[src/rtl/stream_demux.sv]
// Packet-level stream demultiplexer: routes whole packets from one input stream
// to one of NCH output channels through a single output register stage.
module stream_demux #(
   parameter int NCH    = 4,
   parameter int DATA_W = 8,
   localparam int SEL_W = (NCH > 1) ? $clog2(NCH) : 1
) (
   input  logic              clk,
   input  logic              rst,
   input  logic              in_valid,
   output logic              in_ready,
   input  logic [DATA_W-1:0] in_data,
   input  logic              in_last,
   input  logic [SEL_W-1:0]  in_sel,
   output logic [NCH-1:0]    out_valid,
   input  logic [NCH-1:0]    out_ready,
   output logic [DATA_W-1:0] out_data,
   output logic              out_last,
   output logic [15:0]       drop_cnt
);

   typedef enum logic [1:0] {
      IDLE = 2'd0,
      BUSY = 2'd1,
      DROP = 2'd2
   } state_t;

   localparam logic [SEL_W:0] NCH_L = (SEL_W + 1)'(NCH);

   state_t              state;
   state_t              state_nxt;
   logic [SEL_W-1:0]    lock_ch;
   logic                buf_valid;
   logic [DATA_W-1:0]   buf_data;
   logic [SEL_W-1:0]    buf_ch;
   logic                buf_last;

   logic                sel_bad;
   logic                drain;
   logic                accept;
   logic                route_acc;
   logic                drop_acc;
   logic [SEL_W-1:0]    route_ch;

   // Handshake: a beat transfers on a clk edge where valid && ready are both 1;
   // valid never waits on ready, and a buffered beat is held until taken.
   always_comb begin
      sel_bad   = 1'b0;
      drain     = 1'b0;
      in_ready  = 1'b0;
      accept    = 1'b0;
      route_acc = 1'b0;
      drop_acc  = 1'b0;
      route_ch  = lock_ch;
      state_nxt = state;

      sel_bad = ({1'b0, in_sel} >= NCH_L);
      for (int i = 0; i < NCH; i++) begin
         if (buf_ch == SEL_W'(i)) drain = buf_valid && out_ready[i];
      end

      // Discarded beats never touch the buffer, so they need no backpressure.
      if (state == DROP || (state == IDLE && sel_bad)) in_ready = 1'b1;
      else                                            in_ready = !buf_valid || drain;

      accept = in_valid && in_ready && !rst;

      case (state)
         IDLE: begin
            route_ch = in_sel;
            if (accept) begin
               if (sel_bad) begin
                  drop_acc  = 1'b1;
                  state_nxt = in_last ? IDLE : DROP;
               end else begin
                  route_acc = 1'b1;
                  state_nxt = in_last ? IDLE : BUSY;
               end
            end
         end
         BUSY: begin
            if (accept) begin
               route_acc = 1'b1;
               if (in_last) state_nxt = IDLE;
            end
         end
         DROP: begin
            if (accept && in_last) state_nxt = IDLE;
         end
         default: state_nxt = IDLE;
      endcase
   end

   always_ff @(posedge clk) begin
      if (rst) begin
         state     <= IDLE;
         lock_ch   <= '0;
         buf_valid <= 1'b0;
         buf_data  <= '0;
         buf_ch    <= '0;
         buf_last  <= 1'b0;
         drop_cnt  <= '0;
      end else begin
         state <= state_nxt;
         if (route_acc && state == IDLE) lock_ch <= in_sel;
         if (route_acc) begin
            buf_valid <= 1'b1;
            buf_data  <= in_data;
            buf_ch    <= route_ch;
            buf_last  <= in_last;
         end else if (drain) begin
            buf_valid <= 1'b0;
         end
         if (drop_acc && drop_cnt != 16'hFFFF) drop_cnt <= drop_cnt + 16'd1;
      end
   end

   always_comb begin
      out_valid = '0;
      for (int i = 0; i < NCH; i++) begin
         out_valid[i] = buf_valid && (buf_ch == SEL_W'(i));
      end
   end

   assign out_data = buf_data;
   assign out_last = buf_last;

endmodule

[config.mk]
export PLATFORM = asap7
export DESIGN_NAME = stream_demux
export DESIGN_NICKNAME = d
export VERILOG_FILES = /design/src/rtl/stream_demux.sv
export SDC_FILE = /design/constraint.sdc
export NUM_CORES = 1
export LEC_CHECK = 0
export BUFFER_PORTS_ARGS = -buffer_cell BUFx2_ASAP7_75t_R
export CORE_MARGIN = 0.75
export CORE_UTILIZATION = 30
export CORNER = BC
export DETAILED_ROUTE_END_ITERATION = 8
export GPL_TIMING_DRIVEN = 0
export PLACE_DENSITY = 0.56
export SYNTH_ARGS = -nofsm -noshare
export SYNTH_HDL_FRONTEND = slang
export SYNTH_SLANG_ARGS = --single-unit
[constraint.sdc]
# times in ps, capacitances in fF
create_clock -name clk -period 500 [get_ports clk]
set_input_delay 25 -clock clk [delete_from_list [all_inputs] [get_ports clk]]
set_output_delay 25 -clock clk [all_outputs]
set_load 2 [all_outputs]
==> metrics.cfg, run 1 <==
[floorplanning]
die_h_um=7.927
core_area_um2=39.57
ios=48
initial_utilization_pct=31.32
fp.dieW_um=7.927
num_rows=23
die_area_um2=62.84

[yosys]
syn_area_per_cell_um2=0.1169
synth-seq-cells=15
synth_warnings=1
syn_inst=106
ys_types=23
syn_area_um2=12.39
yosysSeqAreaShare_pct=35.29

[critical_path]
start_kind=flop
cp.arrival_ps=183
critPathLaunch=buf_ch[1]
r2r.worst_path.cells=6
cp.required_ps=475
r2r_setup_slack_ps=318
end_kind=output pin
r2r-end=out_last
r2r_start=buf_ch[1]
crit_type=flop to output pin
worst-path-max-fanout=7

[power]
power_switching_share_pct=28.16
peakVddDrop_uv=1818
p_per_area_mw_per_mm2=7408
switchingPower_w=0.00003553
internal_power_w=0.00009062
seqPwrFrac_pct=42.9
combPwrFrac_pct=27.8
power.leakage_nw=9.863
clockPowerShare_pct=29.3

[finish]
final_cell_mix=51 x BUFx2, 16 x TIELOx1, 15 x INVx1, 15 x DFFHQNx1, 14 x OA21x2
layout.cells.most_common=BUFx2
n_fill_cell=234
drive_above_1_share_pct=52.26
stdcell_area_um2=17.03
nets=174
area_delta_synth_final_pct=37.41
fin_util_pct=43.04
multiInputGateArea_um2=5.322
regArea_um2=4.374
instances_no_fill=201
n_antenna_cell=0

[sta]
finalClockSkew_ps=1.508
fin_crit_sh_pct=41.64
relSlewSlack_pct=86.88
fin_ws_ps=291.8
rsz0062_at_grt=false
worstMarginPinSlew_ps=41.98
hold_viol=0
finalWorstPathRequiredPeriod_ps=208.2
finalSetupTns_ps=0
max_freq_mhz=4803
setup_viol=0
drv_slew=0

[cts]
cts_tree=built
htree_num_levels=1
insertion_delay_ps=32
cts_made_buffers=3
cts_setup_buffers=0
cts.clk_slew.worst_paths_ps=21
cts-root-buf=BUFx2
numClockSinks=15
clock_path_buffers=2
cts_hold_buf=0
ctsResizeCount=0

[drt]
m4_length_um=28
wire_per_inst_um=1.119
wl_m3_um=86
dr.max_layer_used=M5
wirelength_m2_um=92
ant_nets=0
viasPerCell=4.577
wl_um=225
vias=920
drt_iter0_markers=17
detail_route.first_pass.iterations=2
drcViolationCount=0

[hold_path]
hold_path_depth=2
hp-start=in_data[2]
whs_endpoint=out_data[2]
hp-class=input port to flop

[flow_run]
cap_violations=0

[placed_design]
place_congestion=0.4879
dp_slack_ps=314.5
place_inst=197
port-buffer-count=30
place_area_um2=16.58
dpl.hpwl_um=181.7

[global_routing]
grt_usage_pct=4.850
grt_pass1_vias=906
grt_max_degree=11
grt_pass1_wl_um=378
grt_overflow=0

[status]
outcome=finished, final reports clean

[cell usage after synthesis]
master / n / area share [%]
AND2x2: 2 / 1.4
AND3x1: 4 / 2.8
AND4x1: 4 / 3.3
AO211x2: 1 / 1.9
AO21x1: 2 / 1.4
AO21x2: 2 / 1.6
AOI211x1: 1 / 1.4
AOI21x1: 1 / 0.94
BUFx2: 18 / 11
BUFx3: 1 / 0.71
BUFx6f: 3 / 3.5
DFFHQNx1: 15 / 35
INVx1: 15 / 5.3
INVx3: 1 / 0.59
INVx4: 1 / 0.71
NAND2x1: 3 / 2.1
NOR2x1: 4 / 2.8
OA211x2: 1 / 0.94
OA21x2: 14 / 12
OAI21x1: 9 / 8.5
OR2x2: 2 / 1.4
OR3x2: 1 / 0.82
TIELOx1: 1 / 0.35
[power by group through the flow]
stage | sequential (W) | clock [W] | combinational [W]
2_1_floorplan | 0.0000556 | 0 | 0.0000265
3_3_place_gp | 0.0000559 | 0 | 0.0000351
3_5_place_dp | 0.0000559 | 0 | 0.0000351
4_1_cts | 0.0000542 | 0.0000375 | 0.0000353
5_1_grt | 0.0000545 | 0.0000392 | 0.0000370
6_report | 0.0000542 | 0.0000369 | 0.0000351
[metrics by stage]
step	hold slack, ps	total power (W)
global route	3.287	0.0001307
global placement	42.31	0.00009092
CTS	4.705	0.0001270
floorplan	30.57	0.00008213
detailed placement	42.19	0.00009103
finish	4.823	0.0001262
[flip-flops by register name, indices dropped and copies added, names as in the netlist]
| register | flops |
|---|---|
| buf_ch | 2 |
| buf_valid | 1 |
| lock_ch | 2 |
| out_data | 8 |
| out_last | 1 |
| state | 1 |
[metal layers]
metal,vias up,global-route usage [%]
M7,-,0
M6,0,0
M5,0,1.903
M4,22,2.988
M3,58,8.934
M2,434,10.02
M1,406,-
[logic make-up (layout without fill, tap and decap cells)]
group,after synthesis,count (layout),synth area share (%)
flops,15,15,35.29
simple gates,20,20,14.71
compound gates,31,31,28.24
other cells,1,16,0.3529
buf+inv,39,73,21.41
[worst max-delay path by stage]
stage / endpoint / slack [ps] / cells past startpoint
floorplan: out_last / 322 / 6
global placement: out_last / 315 / 6
detailed placement: out_last / 315 / 6
CTS: in_ready / 291 / 5
global route: in_ready / 285 / 5
finish: in_ready / 292 / 5
[layout make-up]
class | count | area share (%)
multi-input cells | 51 | 31.25
flip-flops and latches | 15 | 25.68
repair buffers | 30 | 12.84
plain buffers | 22 | 10.79
well taps | 46 | 7.877
inverters | 17 | 4.795
tie cells | 16 | 4.110
clock buffers | 4 | 2.654
[critical path, cell delays in order, from the launching register on]
cell and delay [ps]:
DFFHQNx1 54, NOR2x1 14, OA211x2 30, AO21x2 25, INVx4 10, BUFx2 16
(Power assumes the default switching activity.)
==> run 2: changes to the inputs <==
--- a/config.mk
+++ b/config.mk
@@ -5,13 +5,14 @@
 export SDC_FILE = /design/constraint.sdc
 export NUM_CORES = 1
 export LEC_CHECK = 0
+export ABC_AREA = 1
 export BUFFER_PORTS_ARGS = -buffer_cell BUFx2_ASAP7_75t_R
 export CORE_MARGIN = 0.75
 export CORE_UTILIZATION = 30
 export CORNER = BC
 export DETAILED_ROUTE_END_ITERATION = 8
 export GPL_TIMING_DRIVEN = 0
-export PLACE_DENSITY = 0.56
+export PLACE_DENSITY = 0.57
 export SYNTH_ARGS = -nofsm -noshare
 export SYNTH_HDL_FRONTEND = slang
 export SYNTH_SLANG_ARGS = --single-unit
==> constraint.sdc (replaced) <==
# times in ps, capacitances in fF
create_clock -name clk -period 190 [get_ports clk]
set_input_delay 9.5 -clock clk [delete_from_list [all_inputs] [get_ports clk]]
set_output_delay 9.5 -clock clk [all_outputs]
set_load 2 [all_outputs]
==> metrics.cfg, run 2 <==
[yosys]
synth_warnings=1  ; unchanged
synth_flop_cell=DFFHQNx1  ; unchanged
yosysMostFrequentCell=INVx1  ; was BUFx2
synth.area.top_cells=DFFHQNx1 32%, AOI21x1 11%, OAI21x1 10%  ; was DFFHQNx1 35%, OA21x2 12%, BUFx2 11%
synth_commonest_cells=20 x INVx1, 18 x BUFx2, 15 x DFFHQNx1  ; was 18 x BUFx2, 15 x DFFHQNx1, 15 x INVx1
synth-seq-cells=15  ; unchanged
ys_types=16  ; was 23
synthArstFlopShare_pct=0  ; unchanged
yosysSeqAreaShare_pct=31.91  ; was 35.29%
synth_top_area_cell=DFFHQNx1  ; unchanged
synth_top_area_share_pct=31.91  ; was 35.29%
syn_area_per_cell_um2=0.1152  ; was 0.1169 um^2
syn_inst=119  ; was 106
syn_area_um2=13.71  ; was 12.39 um^2

[global_routing]
grt_pass1_wl_um=437  ; was 378 um
grt_max_degree=11  ; unchanged
grt_overflow=0  ; unchanged
grt_usage_pct=4.992  ; was 4.850%
grt_pass1_vias=1106  ; was 906

[critical_path]
r2r_setup_slack_ps=9  ; was 318 ps
r2r.worst_path.cells=8  ; was 6
cp.arrival_ps=173  ; was 183 ps
slowest_stage=DFFHQNx2  ; was DFFHQNx1
cp.required_ps=181  ; was 475 ps
cp_top_family=flip-flops  ; was compound AO/OA/AOI/OAI gates
path_cells=INVx4, NAND2x1, OAI21x1, NOR2x1, NAND2x1, BUFx2  ; was NOR2x1, OA211x2, AO21x2, INVx4, BUFx2
slowest_delay_ps=58  ; was 54 ps
crit_path_frequent_cell=NAND2x1
worst-path-buf-inv=2  ; unchanged
start_kind=flop  ; unchanged
r2r_start=buf_ch[0]  ; was buf_ch[1]
end_kind=output pin  ; unchanged
worst-path-max-fanout=5  ; was 7
r2r-end=out_data[1]  ; was out_last
crit_type=flop to output pin  ; unchanged

[finish]
nets=202  ; was 174
drive_above_1_share_pct=40.98  ; was 52.26%
area_delta_synth_final_pct=41.28  ; was 37.41%
largest_reg_flops=8  ; unchanged
instances_no_fill=231  ; was 201
layout.cells.most_common=BUFx2  ; unchanged
n_antenna_cell=0  ; unchanged
fin_util_pct=44.27  ; was 43.04%
stdcell_area_um2=19.36  ; was 17.03 um^2
final_cell_mix=66 x BUFx2, 20 x INVx1, 16 x TIELOx1, 14 x DFFHQNx1, 13 x AOI21x1  ; was 51 x BUFx2, 16 x TIELOx1, 15 x INVx1, 15 x DFFHQNx1, 14 x OA21x2

[placed_design]
place_congestion=0.5241  ; was 0.4879
place_inst=212  ; was 197
dpl.hpwl_um=204.2  ; was 181.7 um
port-buffer-count=30  ; unchanged
place_area_um2=17.95  ; was 16.58 um^2
dp_slack_ps=-1.760  ; was 314.5 ps

[drt]
wl_m3_um=117  ; was 86 um
drcViolationCount=0  ; unchanged
drt_iter0_markers=2  ; was 17
m4_length_um=22  ; was 28 um
wirelength_m2_um=90  ; was 92 um
detail_route.first_pass.iterations=2  ; unchanged
wire_per_inst_um=1.069  ; was 1.119 um
vias=1081  ; was 920
wl_um=247  ; was 225 um
dr.max_layer_used=M5  ; unchanged
ant_nets=0  ; unchanged
viasPerCell=4.680  ; was 4.577

[sta]
worstMarginPinSlew_ps=45.60  ; was 41.98 ps
fin_crit_sh_pct=96.04
drv_slew=0  ; unchanged
fin_ws_ps=7.522  ; was 291.8 ps
setup_viol=0  ; unchanged
max_freq_mhz=5480
relSlewSlack_pct=85.75  ; was 86.88%
finalWorstPathRequiredPeriod_ps=182.5
finalClockSkew_ps=2.070  ; was 1.508 ps
hold_viol=0  ; unchanged

[flow_run]
cap_violations=0  ; unchanged

[status]
outcome=finished, final reports clean  ; unchanged

[floorplanning]
die_h_um=8.258  ; was 7.927 um
die_area_um2=68.19  ; was 62.84 um^2
initial_utilization_pct=31.33  ; was 31.32%
core_area_um2=43.74  ; was 39.57 um^2
fp.dieW_um=8.258  ; was 7.927 um
num_rows=24  ; was 23
ios=48  ; unchanged

[cts]
cts_tree=built  ; unchanged
insertion_delay_ps=32  ; about the same
cts.clk_slew.worst_paths_ps=20  ; was 21 ps
htree_num_levels=1  ; unchanged
cts_made_buffers=3  ; unchanged
clock_path_buffers=2  ; unchanged
numClockSinks=15  ; unchanged
cts-root-buf=BUFx2  ; unchanged

[power]
power.leakage_nw=10.55  ; was 9.863 nW
peakVddDrop_uv=2372  ; was 1818 uV
p_per_area_mw_per_mm2=15370  ; was 7408 mW/mm^2

[hold_path]
hp-class=input port to flop  ; unchanged
whs_endpoint=out_data[0]  ; was out_data[2]
hp-start=in_data[0]  ; was in_data[2]
hold_path_depth=4  ; was 2

## run 2: area by class of cell
class | count | area, um^2
Multi-Input combinational cell | 60 | 6.517
Buffer | 21 | 1.750
Clock buffer | 4 | 0.2916
Inverter | 22 | 1.021
Sequential cell | 15 | 4.389
Fill cell | 261 | 24.38
Timing Repair Buffer | 45 | 3.295
Tap cell | 48 | 1.400
Tie cell | 16 | 0.6998
## run 2: how the worst max path moves through the flow
stage / slack (ps) / start / endpoint / cells past startpoint
after floorplan: 11 / buf_ch[0] / out_data[0] / 8
after global placement: 0.7 / buf_ch[0] / out_data[0] / 8
after detailed placement: -2 / buf_ch[0] / out_data[3] / 8
after CTS: 4 / buf_ch[0] / in_ready / 6
after global routing: -0.006 / buf_ch[0] / out_data[5] / 8
final: 8 / buf_ch[0] / in_ready / 6
## run 2: layer usage
metal	vias up	track usage, %
M2	528	9.196
M5	0	2.267
M4	27	2.276
M6	0	0
M1	464	-
M7	-	0
M3	62	10.46
## run 2: timing repair
item | CTS | global route
resized for setup | 1 | 0
pin swaps | 0 | 1
setup endpoints to repair | 6 | 9
endpoints found under the hold margin | 13 | 0
setup buffers | 0 | 1
hold buffers | 14 | 0
## run 2: logic make-up (layout without fill, tap and decap cells)
| kind of cell | Yosys count | count (layout) | share of synthesized area [%] |
|---|---|---|---|
| AOI/OAI and AO/OA | 30 | 30 | 24.89 |
| other | 1 | 16 | 0.3191 |
| buffers and inverters | 43 | 92 | 20.21 |
| and+or+nand+nor | 30 | 30 | 22.66 |
| DFF | 15 | 15 | 31.91 |
## run 2: worst reg2reg max path: stages (launching register included)
cell,delay (ps)
DFFHQNx2,58
INVx4,15
NOR2x2,10
NAND2x1,11
NAND2x1,8
OAI21x1,24
BUFx6f,25
OAI21x1,11
AOI21x1,11
## run 2: report_power, final
part / switching, W / internal [W]
Sequential: 0.00000746 / 0.000130
Combinational: 0.0000518 / 0.0000419
Clock: 0.0000387 / 0.0000281
Total: 0.0000980 / 0.000200
## run 2: metrics by stage
stage / hold WS (ps) / TNS [ps] / total power, W
after global routing: 1.042 / -0.005940 / 0.0003081
after global placement: 25.62 / 0 / 0.0002270
after CTS: 0.5416 / 0 / 0.0002990
after detailed placement: 25.89 / -11.37 / 0.0002280
final: 1.063 / 0 / 0.0002975
after floorplan: 12.46 / 0 / 0.0002066
